### config.mk
export PLATFORM = ihp-sg13g2
export DESIGN_NAME = piso_serializer_flat
export DESIGN_NICKNAME = d
export VERILOG_FILES = /design/src/rtl/piso_serializer_if.sv /design/src/rtl/piso_serializer.sv /design/src/flat_wrapper.sv
export SDC_FILE = /design/constraint.sdc
export NUM_CORES = 1
export LEC_CHECK = 0
export BUFFER_PORTS_ARGS = -buffer_cell sg13g2_buf_2
export CORE_AREA = 18 18 81 84
export CTS_BUF_LIST = sg13g2_buf_4
export DETAILED_ROUTE_END_ITERATION = 10
export DIE_AREA = 0 0 99 102
export GPL_TIMING_DRIVEN = 0
export REMOVE_ABC_BUFFERS = 1
export SETUP_SLACK_MARGIN = 0.05
export SYNTH_ARGS = -nofsm -noshare
export SYNTH_HDL_FRONTEND = slang
export SYNTH_SLANG_ARGS = --single-unit
### constraint.sdc
create_clock -name clk -period 2.3 [get_ports clk]
set_input_delay 0 -clock clk [delete_from_list [all_inputs] [get_ports clk]]
set_output_delay 0 -clock clk [all_outputs]
set_load 0.01 [all_outputs]
### src/rtl/piso_serializer_if.sv
// Parallel-load / serial-out handshake bundle shared by the producer, the
// serial consumer and the piso_serializer itself.
interface piso_serializer_if #(
  parameter int WIDTH = 8
);
  logic             load_valid;
  logic             load_ready;
  logic [WIDTH-1:0] data_in;
  logic             direction;
  logic             shift_en;
  logic             serial_out;
  logic             serial_valid;
  logic             busy;
  logic             done;

  modport master (
    output load_valid, data_in, direction, shift_en,
    input  load_ready, serial_out, serial_valid, busy, done
  );

  modport slave (
    input  load_valid, data_in, direction, shift_en,
    output load_ready, serial_out, serial_valid, busy, done
  );
endinterface

### src/rtl/piso_serializer.sv
// Parallel-in serial-out shifter: accepts a WIDTH-bit word, emits it one bit
// per consumed cycle (MSB or LSB first), pulses done after the last bit.
module piso_serializer #(
  parameter int WIDTH = 8
) (
  input  logic               clk,
  input  logic               reset,
  piso_serializer_if.slave   bus
);
  localparam int              CW   = (WIDTH > 1) ? $clog2(WIDTH) : 1;
  localparam logic [CW-1:0]   LAST = CW'(WIDTH - 1);

  typedef enum logic {IDLE, SHIFT} state_e;

  state_e           state_q, state_d;
  logic [WIDTH-1:0] shreg_q, shreg_d;
  logic [CW-1:0]    cnt_q, cnt_d;
  logic             dir_q, dir_d;
  logic             done_q, done_d;
  logic             last_bit;
  logic             load_ready;
  logic             load;

  always_comb begin
    state_d    = state_q;
    shreg_d    = shreg_q;
    cnt_d      = cnt_q;
    dir_d      = dir_q;
    done_d     = 1'b0;
    last_bit   = (state_q == SHIFT) && bus.shift_en && (cnt_q == LAST);
    load_ready = (state_q == IDLE) || last_bit;
    load       = bus.load_valid && load_ready;

    case (state_q)
      IDLE: begin
        // shift_en has no meaning without a frame, so nothing moves here
      end
      SHIFT: begin
        if (bus.shift_en) begin
          shreg_d = dir_q ? (shreg_q >> 1) : (shreg_q << 1);
          cnt_d   = cnt_q + CW'(1);
        end
        if (last_bit) begin
          done_d  = 1'b1;
          cnt_d   = '0;
          state_d = IDLE;
        end
      end
      default: state_d = IDLE;
    endcase

    // A load can only happen from IDLE or on the last-bit cycle, which lets
    // the next frame follow with no idle gap.
    if (load) begin
      shreg_d = bus.data_in;
      dir_d   = bus.direction;
      cnt_d   = '0;
      state_d = SHIFT;
    end
  end

  always_ff @(posedge clk) begin
    if (!reset) begin
      state_q <= IDLE;
      shreg_q <= '0;
      cnt_q   <= '0;
      dir_q   <= 1'b0;
      done_q  <= 1'b0;
    end else begin
      state_q <= state_d;
      shreg_q <= shreg_d;
      cnt_q   <= cnt_d;
      dir_q   <= dir_d;
      done_q  <= done_d;
    end
  end

  assign bus.load_ready   = load_ready;
  assign bus.serial_valid = (state_q == SHIFT);
  assign bus.busy         = (state_q == SHIFT);
  assign bus.serial_out   = (state_q == SHIFT) && (dir_q ? shreg_q[0] : shreg_q[WIDTH-1]);
  // Masked so a pending pulse never shows while reset is held low
  assign bus.done         = done_q && reset;
endmodule

### src/flat_wrapper.sv
// flat-port wrapper written by rule: the top's interface ports become plain ports
module piso_serializer_flat 
#(
  parameter int WIDTH = 8
)
  (clk, reset, bus_load_valid, bus_data_in, bus_direction, bus_shift_en, bus_load_ready, bus_serial_out, bus_serial_valid, bus_busy, bus_done);
  piso_serializer_if #(.WIDTH(WIDTH)) bus_i ();
  input  logic clk;
  input  logic reset;
  input wire logic [$bits(bus_i.load_valid)-1:0] bus_load_valid;
  input wire logic [$bits(bus_i.data_in)-1:0] bus_data_in;
  input wire logic [$bits(bus_i.direction)-1:0] bus_direction;
  input wire logic [$bits(bus_i.shift_en)-1:0] bus_shift_en;
  output wire logic [$bits(bus_i.load_ready)-1:0] bus_load_ready;
  output wire logic [$bits(bus_i.serial_out)-1:0] bus_serial_out;
  output wire logic [$bits(bus_i.serial_valid)-1:0] bus_serial_valid;
  output wire logic [$bits(bus_i.busy)-1:0] bus_busy;
  output wire logic [$bits(bus_i.done)-1:0] bus_done;
  assign bus_i.load_valid = bus_load_valid;
  assign bus_i.data_in = bus_data_in;
  assign bus_i.direction = bus_direction;
  assign bus_i.shift_en = bus_shift_en;
  assign bus_load_ready = bus_i.load_ready;
  assign bus_serial_out = bus_i.serial_out;
  assign bus_serial_valid = bus_i.serial_valid;
  assign bus_busy = bus_i.busy;
  assign bus_done = bus_i.done;
  piso_serializer #(.WIDTH(WIDTH)) u_core (.clk(clk), .reset(reset), .bus(bus_i));
endmodule
==> run summary, run 1 <==
Routed WL per cell - 21.8 um
PwrDens - 285 mW/mm2
Max Cap Viol - 0
GRT overflow - 0
I/O Buffers - 17
vias in the first global route - 711
switching power - 0.0859 mW
RSZ-0062 raised after global routing - false
Fill cells - 254
switch share - 17.1%
Seq/Total Area, Yosys - 46.9%
reg-to-reg critical path endpoint - u_core.cnt_q[0]
worst setup path start - u_core.cnt_q[1]
mapped cell area - 0.00146 mm2
Rel. slew slack - 90.6%
FMAX - 902 MHz
GR peak layer - Metal2
WHS - 0.0144 ns
R2R setup slack - 1.19 ns
drt drc - 0
Clk pin slew, worst setup/hold paths - 0.05 ns
DRT Wirelength - 2710 um
Critical Path End Type - register
width of the die - 99 um
row cnt - 17
cts hold-fix bufs - 1
WHS Path Cells - 3
worst hold path class - input port to register
Initial Utilization - 36.5%
Peak supply drop - 1.47 mV
Worst Path Arrival - 1.17 ns
clock buffer count from CTS - 3
die area - 0.0101 mm2
cells on worst reg2reg path - 5
Well Taps - 0
setup_tns - 0 ns
Metal3 GRT Util - 5.39%
H-tree depth - 1
CP Launch Type - register
initial antenna violation count - 0
Post-CTS Setup Bufs - 0
Combinational Power Share - 11.3%
Final Setup Violations - 0
CP required - 2.36 ns
max-fanout violation count - 0
total area of sequential cells - 686 um2
DR iter-0 viols - 66
Die Y - 102 um
Avg Inst Size Synth - 16.2 um2
Vias/cell - 5.63
Final Cycle Share - 48.2%
FF+latch count, synth - 14
Cells after Synth - 90
pre-CTS WS - 1.21 ns
pin slew with the least headroom to its limit - 0.235 ns
I/O pin total - 18
global-route wire length before repair - 4340 um
largest net degree at the start of global routing - 9
Yosys cell types - 21
commonest non-fill, non-tap cell in the layout - buf_2
ANT cells - 0
fraction of layout cells with a size suffix above 1 - 16.9%
Hold Path Origin - bus_data_in[7]
total core area - 0.00401 mm2
Clk pwr share - 19.2%
Skew-Pair Late Insertion Delay - 0.17 ns
Nets - 139
hold endpoint - u_core.shreg_q[7]
Pre-antenna DRT Iters - 4
Finished Core Util - 43.8%
clock tree buffer depth - 2
post_cts resized - 0
fin worst setup slack - 1.19 ns
routability cong. - 0.459
Routed Antenna Nets - 0
Vias - 698
commonest non-fill, non-tap cells in the layout - buf_2 (17), nand4_1 (14), nand3_1 (14), dfrbpq_1 (14), tiehi (14)
Metal4 Usage GRT - 0.141%
Final min period - 1.11 ns
P&R area growth vs syn - 20.2%
dpl hpwl - 2150 um
CP max FO - 8
Hold Violations, Final - 0
P_int - 0.416 mW
max-slew violations - 0
clock skew - 0.00111 ns
CTS tree - done
worst r2r src - u_core.cnt_q[1]
YS warnings - 1
crit path kind - register to register
outcome - finished, final reports clean
Metal2 GRT Util - 11.0%
Reg power frac - 69.5%
footprint of the multi-input gates - 688 um2
All-Layer GR Usage - 3.99%
CTS root buf - buf_4
clock sink count - 14
leakage power - 146 nW
-- final cells by class --
class,count,share of cell area (%)
multi-input cells,65,39.1
flip-flops and latches,14,39.0
clock buffers,3,2.48
tie cells,14,5.78
inverters,2,0.619
repair buffers,26,13.0
-- power groups by stage --
stage               sequential (mW)  combinational, mW  clock (mW)
floorplan                     0.354             0.0287           0
global placement              0.355             0.0475           0
detailed placement            0.353             0.0551           0
CTS                           0.348             0.0564       0.101
global route                  0.349             0.0629       0.107
finish                        0.349             0.0566      0.0965
-- critical path: stages (launching register included) --
cell and delay, ns:
dfrbpq_1 0.22, nand4_1 0.25, a21o_1 0.21, buf_1 0.16
nand2_1 0.11, nor2_1 0.05
-- worst max-delay path by stage --
| stage | endpoint | slack (ns) | cells after the start |
|---|---|---|---|
| after detailed placement | u_core.cnt_q[0] | 1.21 | 5 |
| after CTS | u_core.cnt_q[0] | 1.20 | 5 |
| after floorplan | u_core.shreg_q[0] | 1.38 | 4 |
| final | u_core.cnt_q[0] | 1.19 | 5 |
| after global placement | u_core.shreg_q[3] | 1.30 | 4 |
| after global routing | u_core.cnt_q[0] | 1.07 | 5 |
-- through the flow --
step / cells / area, um2 / total power [mW]
finish: 124 / 1760 / 0.502
global route: 124 / 1760 / 0.519
CTS: 124 / 1760 / 0.506
detailed placement: 120 / 1700 / 0.408
global placement: 112 / 1640 / 0.403
floorplan: 95 / 1490 / 0.382
-- Yosys cell counts --
library cell	number	area, um2
buf_2	3	27.2
a21o_1	1	12.7
nand2_1	6	43.5
nor3_1	3	27.2
mux2_1	7	127
tiehi	1	7.26
inv_1	2	10.9
a21oi_2	1	14.5
and2_1	3	27.2
nor2b_1	1	9.07
dfrbpq_1	14	686
a221oi_1	1	14.5
xor2_1	3	43.5
nand4_1	14	152
nand2b_1	1	9.07
nor2_1	6	43.5
a21oi_1	2	18.1
buf_4	1	14.5
o21ai_1	2	18.1
nand3_1	14	127
buf_1	4	29.0
-- routing by layer --
layer / vias to the layer above / wire, um
Metal1: 393 / -
Metal2: 293 / 1680
Metal3: 12 / 965
Metal4: 0 / 67
Metal5: - / 0
-- registers in the layout, indices dropped and copies added (netlist names) --
signal           cells
u_core.shreg_q       8
u_core.cnt_q         3
u_core.bus.busy      1
u_core.dir_q         1
u_core.done_q        1
-- logic make-up (layout without fill, tap and decap cells) --
| group | after synthesis | count (layout) | synth area share (%) |
|---|---|---|---|
| xor+xnor | 3 | 3 | 2.98 |
| mux | 7 | 7 | 8.68 |
| flops | 14 | 14 | 46.9 |
| other cells | 1 | 14 | 0.496 |
| simple gates | 48 | 48 | 30.0 |
| compound gates | 7 | 7 | 5.33 |
| buf+inv | 10 | 31 | 5.58 |
No activity file was read; power rests on OpenSTA's default activity.
==> run 2: changes to the inputs <==
- clock period: 2.3 -> 1.1 ns (I/O delays scaled with it)
==> run 2 against run 1 <==
Compared with the run above: maximum frequency rose by 16%; combinational power rose by 130%; via count fell by 0.86%; sequential power rose by 110%; largest cell class unchanged; final cell count rose by 1.6%; sequential share of layout area fell by 0.98 points; hold slack improved by 0.00068 ns; first-iteration DRC count rose by 4.5%.
==> run summary, run 2 (synthesis gave the netlist of run 1 again) <==
Pre-antenna DRT Iters - 3 (was 4)
Clk pin slew, worst setup/hold paths - 0.05 ns (about the same)
I/O pin total - 18 (unchanged)
max-fanout violation count - 0 (unchanged)
Die Y - 102 um (unchanged)
largest reg by FF count - u_core.shreg_q (unchanged)
crit-path leading delay family - simple AND/OR/NAND/NOR gates (unchanged)
WHS Path Cells - 3 (unchanged)
worst-path cell chain - buf_2 > nand2_1 > nand2_1 > buf_2 > o21ai_1 > nor3_1 (was nand4_1 > a21o_1 > buf_1 > nand2_1 > nor2_1)
CTS root buf - buf_4 (unchanged)
clock tree buffer depth - 2 (unchanged)
clock sink count - 14 (unchanged)
post-route design area - 0.00180 mm2 (was 0.00176 mm2)
Largest register FFs - 8 (unchanged)
Final min period - 0.958 ns (was 1.11 ns)
FMAX - 1040 MHz (was 902 MHz)
initial antenna violation count - 0 (unchanged)
P&R area growth vs syn - 23.3% (was 20.2%)
die area - 0.0101 mm2 (unchanged)
Rel. slew slack - 92.7% (was 90.6%)
Vias - 692 (was 698)
Initial Utilization - 36.5% (unchanged)
commonest non-fill, non-tap cell in the layout - buf_2 (unchanged)
Hold Violations, Final - 0 (unchanged)
CP max FO - 8 (unchanged)
cells on worst reg2reg path - 6 (was 5)
Skew-Pair Late Insertion Delay - 0.17 ns (about the same)
CP required - 1.14 ns (was 2.36 ns)
Largest regs - u_core.shreg_q (8), u_core.cnt_q (3) (unchanged)
R2R setup slack - 0.14 ns (was 1.19 ns)
All-Layer GR Usage - 4.02% (was 3.99%)
Final Setup Violations - 0 (unchanged)
largest net degree at the start of global routing - 9 (unchanged)
Routed Antenna Nets - 0 (unchanged)
buffers and inverters on the worst path - 2 (was 1)
row cnt - 17 (unchanged)
DR iter-0 viols - 69 (was 66)
hold endpoint - u_core.shreg_q[7] (unchanged)
fraction of layout cells with a size suffix above 1 - 21.4% (was 16.9%)
pin slew with the least headroom to its limit - 0.184 ns (was 0.235 ns)
Routed WL per cell - 22.2 um (was 21.8 um)
total core area - 0.00401 mm2 (unchanged)
Well Taps - 0 (unchanged)
clock skew - 0.000810 ns (was 0.00111 ns)
worst hold path class - input port to register (unchanged)
crit path max-delay cell type - dfrbpq_1 (was nand4_1)
leakage power - 145 nW (was 146 nW)
Final Cycle Share - 87.1% (was 48.2%)
Critical Path End Type - register (unchanged)
setup_tns - 0 ns (unchanged)
global-route wire length before repair - 4360 um (was 4340 um)
CP Launch Type - register (unchanged)
crit path kind - register to register (unchanged)
Nets - 141 (was 139)
GRT overflow - 0 (unchanged)
reg-to-reg critical path endpoint - u_core.shreg_q[0] (was u_core.cnt_q[0])
worst r2r src - u_core.bus.busy (was u_core.cnt_q[1])
I/O Buffers - 17 (unchanged)
routability cong. - 0.459 (unchanged)
DRT Wirelength - 2800 um (was 2710 um)
Critical Path Max Stage Delay - 0.21 ns (was 0.25 ns)
Max Cap Viol - 0 (unchanged)
Area after DPL - 0.00170 mm2 (unchanged)
vias in the first global route - 714 (was 711)
ANT cells - 0 (unchanged)
Crit path depth - 6 (was 5)
commonest non-fill, non-tap cells in the layout - buf_2 (21), nand4_1 (14), nand3_1 (14), dfrbpq_1 (14), tiehi (14) (was buf_2 (17), nand4_1 (14), nand3_1 (14), dfrbpq_1 (14), tiehi (14))
Peak supply drop - 3.07 mV (was 1.47 mV)
PwrDens - 587 mW/mm2 (was 285 mW/mm2)
width of the die - 99 um (unchanged)
outcome - finished, final reports clean (unchanged)
clock buffer count from CTS - 3 (unchanged)
max-slew violations - 0 (unchanged)
drt drc - 0 (unchanged)
H-tree depth - 1 (unchanged)
Vias/cell - 5.49 (was 5.63)
dpl hpwl - 2150 um (unchanged)
CTS tree - done (unchanged)
RSZ-0062 raised after global routing - false (unchanged)
Hold Path Origin - bus_data_in[7] (unchanged)
Worst Path Arrival - 1.00 ns (was 1.17 ns)
run 2: changes by cell type in the layout (fill, tap and decap cells not counted), sizes merged:
cell	change
buf	+2
run 2: layout make-up:
| cell class | count | area, um2 |
|---|---|---|
| tie cells | 14 | 102 |
| clock buffers | 3 | 43.5 |
| multi-input cells | 65 | 688 |
| fillers | 249 | 2210 |
| repair buffers | 28 | 274 |
| flip-flops and latches | 14 | 686 |
| inverters | 2 | 10.9 |
run 2: worst max-delay path by stage:
stage / from / endpoint / slack [ns]
after global routing: u_core.bus.busy / u_core.shreg_q[0] / 0.05
after CTS: u_core.bus.busy / u_core.cnt_q[0] / 0.05
after detailed placement: u_core.cnt_q[1] / u_core.cnt_q[0] / 0.01
final: u_core.bus.busy / u_core.shreg_q[0] / 0.14
after global placement: u_core.cnt_q[1] / u_core.shreg_q[3] / 0.1
after floorplan: u_core.bus.busy / u_core.shreg_q[0] / 0.18
run 2: through the flow:
step | hold slack [ns] | utilization [%] | setup slack, ns | cells | power (mW)
final | 0.0150 | 45.0 | 0.142 | 126 | 1.06
after global routing | 0.0116 | 45.0 | 0.0547 | 126 | 1.10
after CTS | 0.00972 | 44.1 | 0.0463 | 125 | 1.06
after detailed placement | 0.179 | 42.4 | 0.0137 | 120 | 0.854
after global placement | 0.172 | 40.9 | 0.0956 | 112 | 0.842
after floorplan | 0.0707 | - | 0.179 | 95 | 0.800
run 2: tightest hold or removal path, stage by stage:
cell and delay [ns]:
buf_2 0.06, nor2_1 0.06, nor3_1 0.04
run 2: report_power, final:
group          switching (mW)  internal [mW]
clock                   0.100          0.101
combinational          0.0682         0.0600
sequential             0.0128          0.716
run 2: what timing repair did:
action / in CTS / in global routing
pin swaps: 1 / 1
setup buffers: 1 / 1
hold buffers: 1 / 0
gates resized for setup: 1 / 4
endpoints found under the hold margin: 1 / 0
setup endpoints to repair: 12 / 12
run 2: layer usage:
layer   part of all wire, %  vias up  wire, um  track usage (%)
Metal5                    0        -         0                0
Metal4                  2.9        0        80            0.141
Metal3                   34       14       962             5.39
Metal2                   63      284      1760             11.1
Metal1                    -      394         -                -
==> run 3: changes to the inputs <==
- HOLD_SLACK_MARGIN: unset -> 0.15
- SLEW_MARGIN: unset -> 40
==> run 3 against run 2 <==
Compared with the run above: hold slack better by 0.16 ns; routed wire length is 6.6% higher; sequential power about the same; critical path type unchanged; flip-flop and latch count unchanged.
==> run summary, run 3 (synthesis gave the netlist of run 1 again) <==
worst setup path start - u_core.cnt_q[2] (was u_core.bus.busy)
CTS root buf - buf_4 (unchanged)
pin slew with the least headroom to its limit - 0.203 ns (was 0.184 ns)
Well Taps - 0 (unchanged)
largest net degree at the start of global routing - 9 (unchanged)
I/O Buffers - 17 (unchanged)
global-route wire length before repair - 4760 um (was 4360 um)
Metal2 GRT Util - 12.3% (was 11.1%)
setup_tns - 0 ns (unchanged)
I/O pin total - 18 (unchanged)
GRT overflow - 0 (unchanged)
Final Setup Violations - 0 (unchanged)
Vias/cell - 5.54 (was 5.49)
Hold Path Origin - reset (was bus_data_in[7])
CP Launch Type - register (unchanged)
DR iter-0 viols - 87 (was 69)
Clk pin slew, worst setup/hold paths - 0.05 ns (about the same)
CP max FO - 8 (unchanged)
CTS tree - done (unchanged)
Critical Path End Type - register (unchanged)
Peak supply drop - 3.07 mV (about the same)
overall power consumption - 1.08 mW (was 1.06 mW)
Final min period - 0.975 ns (was 0.958 ns)
clock skew - 0.00198 ns (was 0.000810 ns)
Routed Antenna Nets - 0 (unchanged)
Largest regs - u_core.shreg_q (8), u_core.cnt_q (3) (unchanged)
drt drc - 0 (unchanged)
Die Y - 102 um (unchanged)
pre-CTS WS - 0.0137 ns (unchanged)
Final Cycle Share - 88.6% (was 87.1%)
worst r2r src - u_core.cnt_q[2] (was u_core.bus.busy)
Rel. slew slack - 91.9% (was 92.7%)
Max Cap Viol - 0 (unchanged)
routability cong. - 0.459 (unchanged)
outcome - finished, final reports clean (unchanged)
clock sink count - 14 (unchanged)
vias in the first global route - 760 (was 714)
crit path kind - register to register (unchanged)
Nets - 151 (was 141)
Largest register FFs - 8 (unchanged)
row cnt - 17 (unchanged)
P&R area growth vs syn - 34.2% (was 23.3%)
leakage power - 139 nW (was 145 nW)
FMAX - 1030 MHz (was 1040 MHz)
Non-Filler Instances - 136 (was 126)
largest reg by FF count - u_core.shreg_q (unchanged)
Critical Path Max Stage Delay - 0.22 ns (was 0.21 ns)
clock tree buffer depth - 2 (unchanged)
Metal3 GRT Util - 5.72% (was 5.39%)
All-Layer GR Usage - 4.37% (was 4.02%)
fin worst setup slack - 0.125 ns (was 0.142 ns)
Hold Violations, Final - 0 (unchanged)
worst hold path class - input port to register (unchanged)
commonest non-fill, non-tap cells in the layout - buf_2 (21), nand4_1 (14), nand3_1 (14), tiehi (14) (was buf_2 (21), nand4_1 (14), nand3_1 (14), dfrbpq_1 (14), tiehi (14))
max-fanout violation count - 0 (unchanged)
width of the die - 99 um (unchanged)
crit path max-delay cell type - dfrbpq_1 (unchanged)
H-tree depth - 1 (unchanged)
GR peak layer - Metal2 (unchanged)
Metal4 Usage GRT - 0.141% (unchanged)
Pre-antenna DRT Iters - 4 (was 3)
Initial Utilization - 36.5% (unchanged)
ANT cells - 0 (unchanged)
commonest non-fill, non-tap cell in the layout - buf_2 (unchanged)
CP required - 1.16 ns (was 1.14 ns)
Vias - 753 (was 692)
max-slew violations - 0 (unchanged)
die area - 0.0101 mm2 (unchanged)
Most Frequent Cell on Critical Path - nand4_1
worst-path cell chain - nand4_1 > buf_2 > a21oi_2 > nand4_1 > nand3_1 (was buf_2 > nand2_1 > nand2_1 > buf_2 > o21ai_1 > nor3_1)
fraction of layout cells with a size suffix above 1 - 20.6% (was 21.4%)
initial antenna violation count - 0 (unchanged)
DRT Wirelength - 2990 um (was 2800 um)
Skew-Pair Late Insertion Delay - 0.17 ns (about the same)
Routed WL per cell - 22.0 um (was 22.2 um)
dpl cells - 120 (unchanged)
dpl hpwl - 2150 um (unchanged)
PwrDens - 550 mW/mm2 (was 587 mW/mm2)
clock buffer count from CTS - 3 (unchanged)
total core area - 0.00401 mm2 (unchanged)
RSZ-0062 raised after global routing - false (unchanged)
Worst Path Arrival - 1.03 ns (was 1.00 ns)
run 3: cell type report:
cell class	count	area, um2
Tie cell	14	102
Fill cell	236	2050
Inverter	2	10.9
Multi-Input combinational cell	65	688
Timing Repair Buffer	38	430
Sequential cell	14	689
Clock buffer	3	43.5
run 3: path summary, 6_finish.rpt:
path / slack, ns / cells past startpoint / end
hold / removal: 0.17 / 4 / u_core.dir_q
setup / recovery: 0.13 / 5 / u_core.shreg_q[3]
setup reg to reg: 0.13 / 5 / u_core.shreg_q[3]
hold reg to reg: 0.32 / 2 / u_core.done_q
run 3: timing repair:
action	CTS	global route
endpoints found under the hold margin	14	0
pin swaps	1	0
endpoints found under the setup margin	12	12
resized for setup	1	6
hold buffers	12	0
setup buffers	1	0
run 3: through the flow:
stage / utilization [%] / cell area [um2] / hold slack (ns)
2_1_floorplan: - / 1490 / 0.0707
3_3_place_gp: 40.9 / 1640 / 0.172
3_5_place_dp: 42.4 / 1700 / 0.179
4_1_cts: 48.6 / 1950 / 0.166
5_1_grt: 49.0 / 1960 / 0.184
6_report: 49.0 / 1960 / 0.172
run 3: report_power, final:
part           internal (mW)  switching (mW)
combinational         0.0764          0.0713
sequential             0.717          0.0134
clock                  0.101           0.102
run 3: worst max-delay path, delay by kind of cell, from the launching register on:
family | cells | cell delay, ns
AOI/OAI and AO/OA | 1 | 0.19
buffers and inverters | 1 | 0.11
DFF | 1 | 0.22
and+or+nand+nor | 3 | 0.34
run 3: routing by layer:
layer   share of wire (%)  routed length, um
Metal2                 61               1810
Metal3                 35               1040
Metal4                4.4                133
Metal5                  0                  0
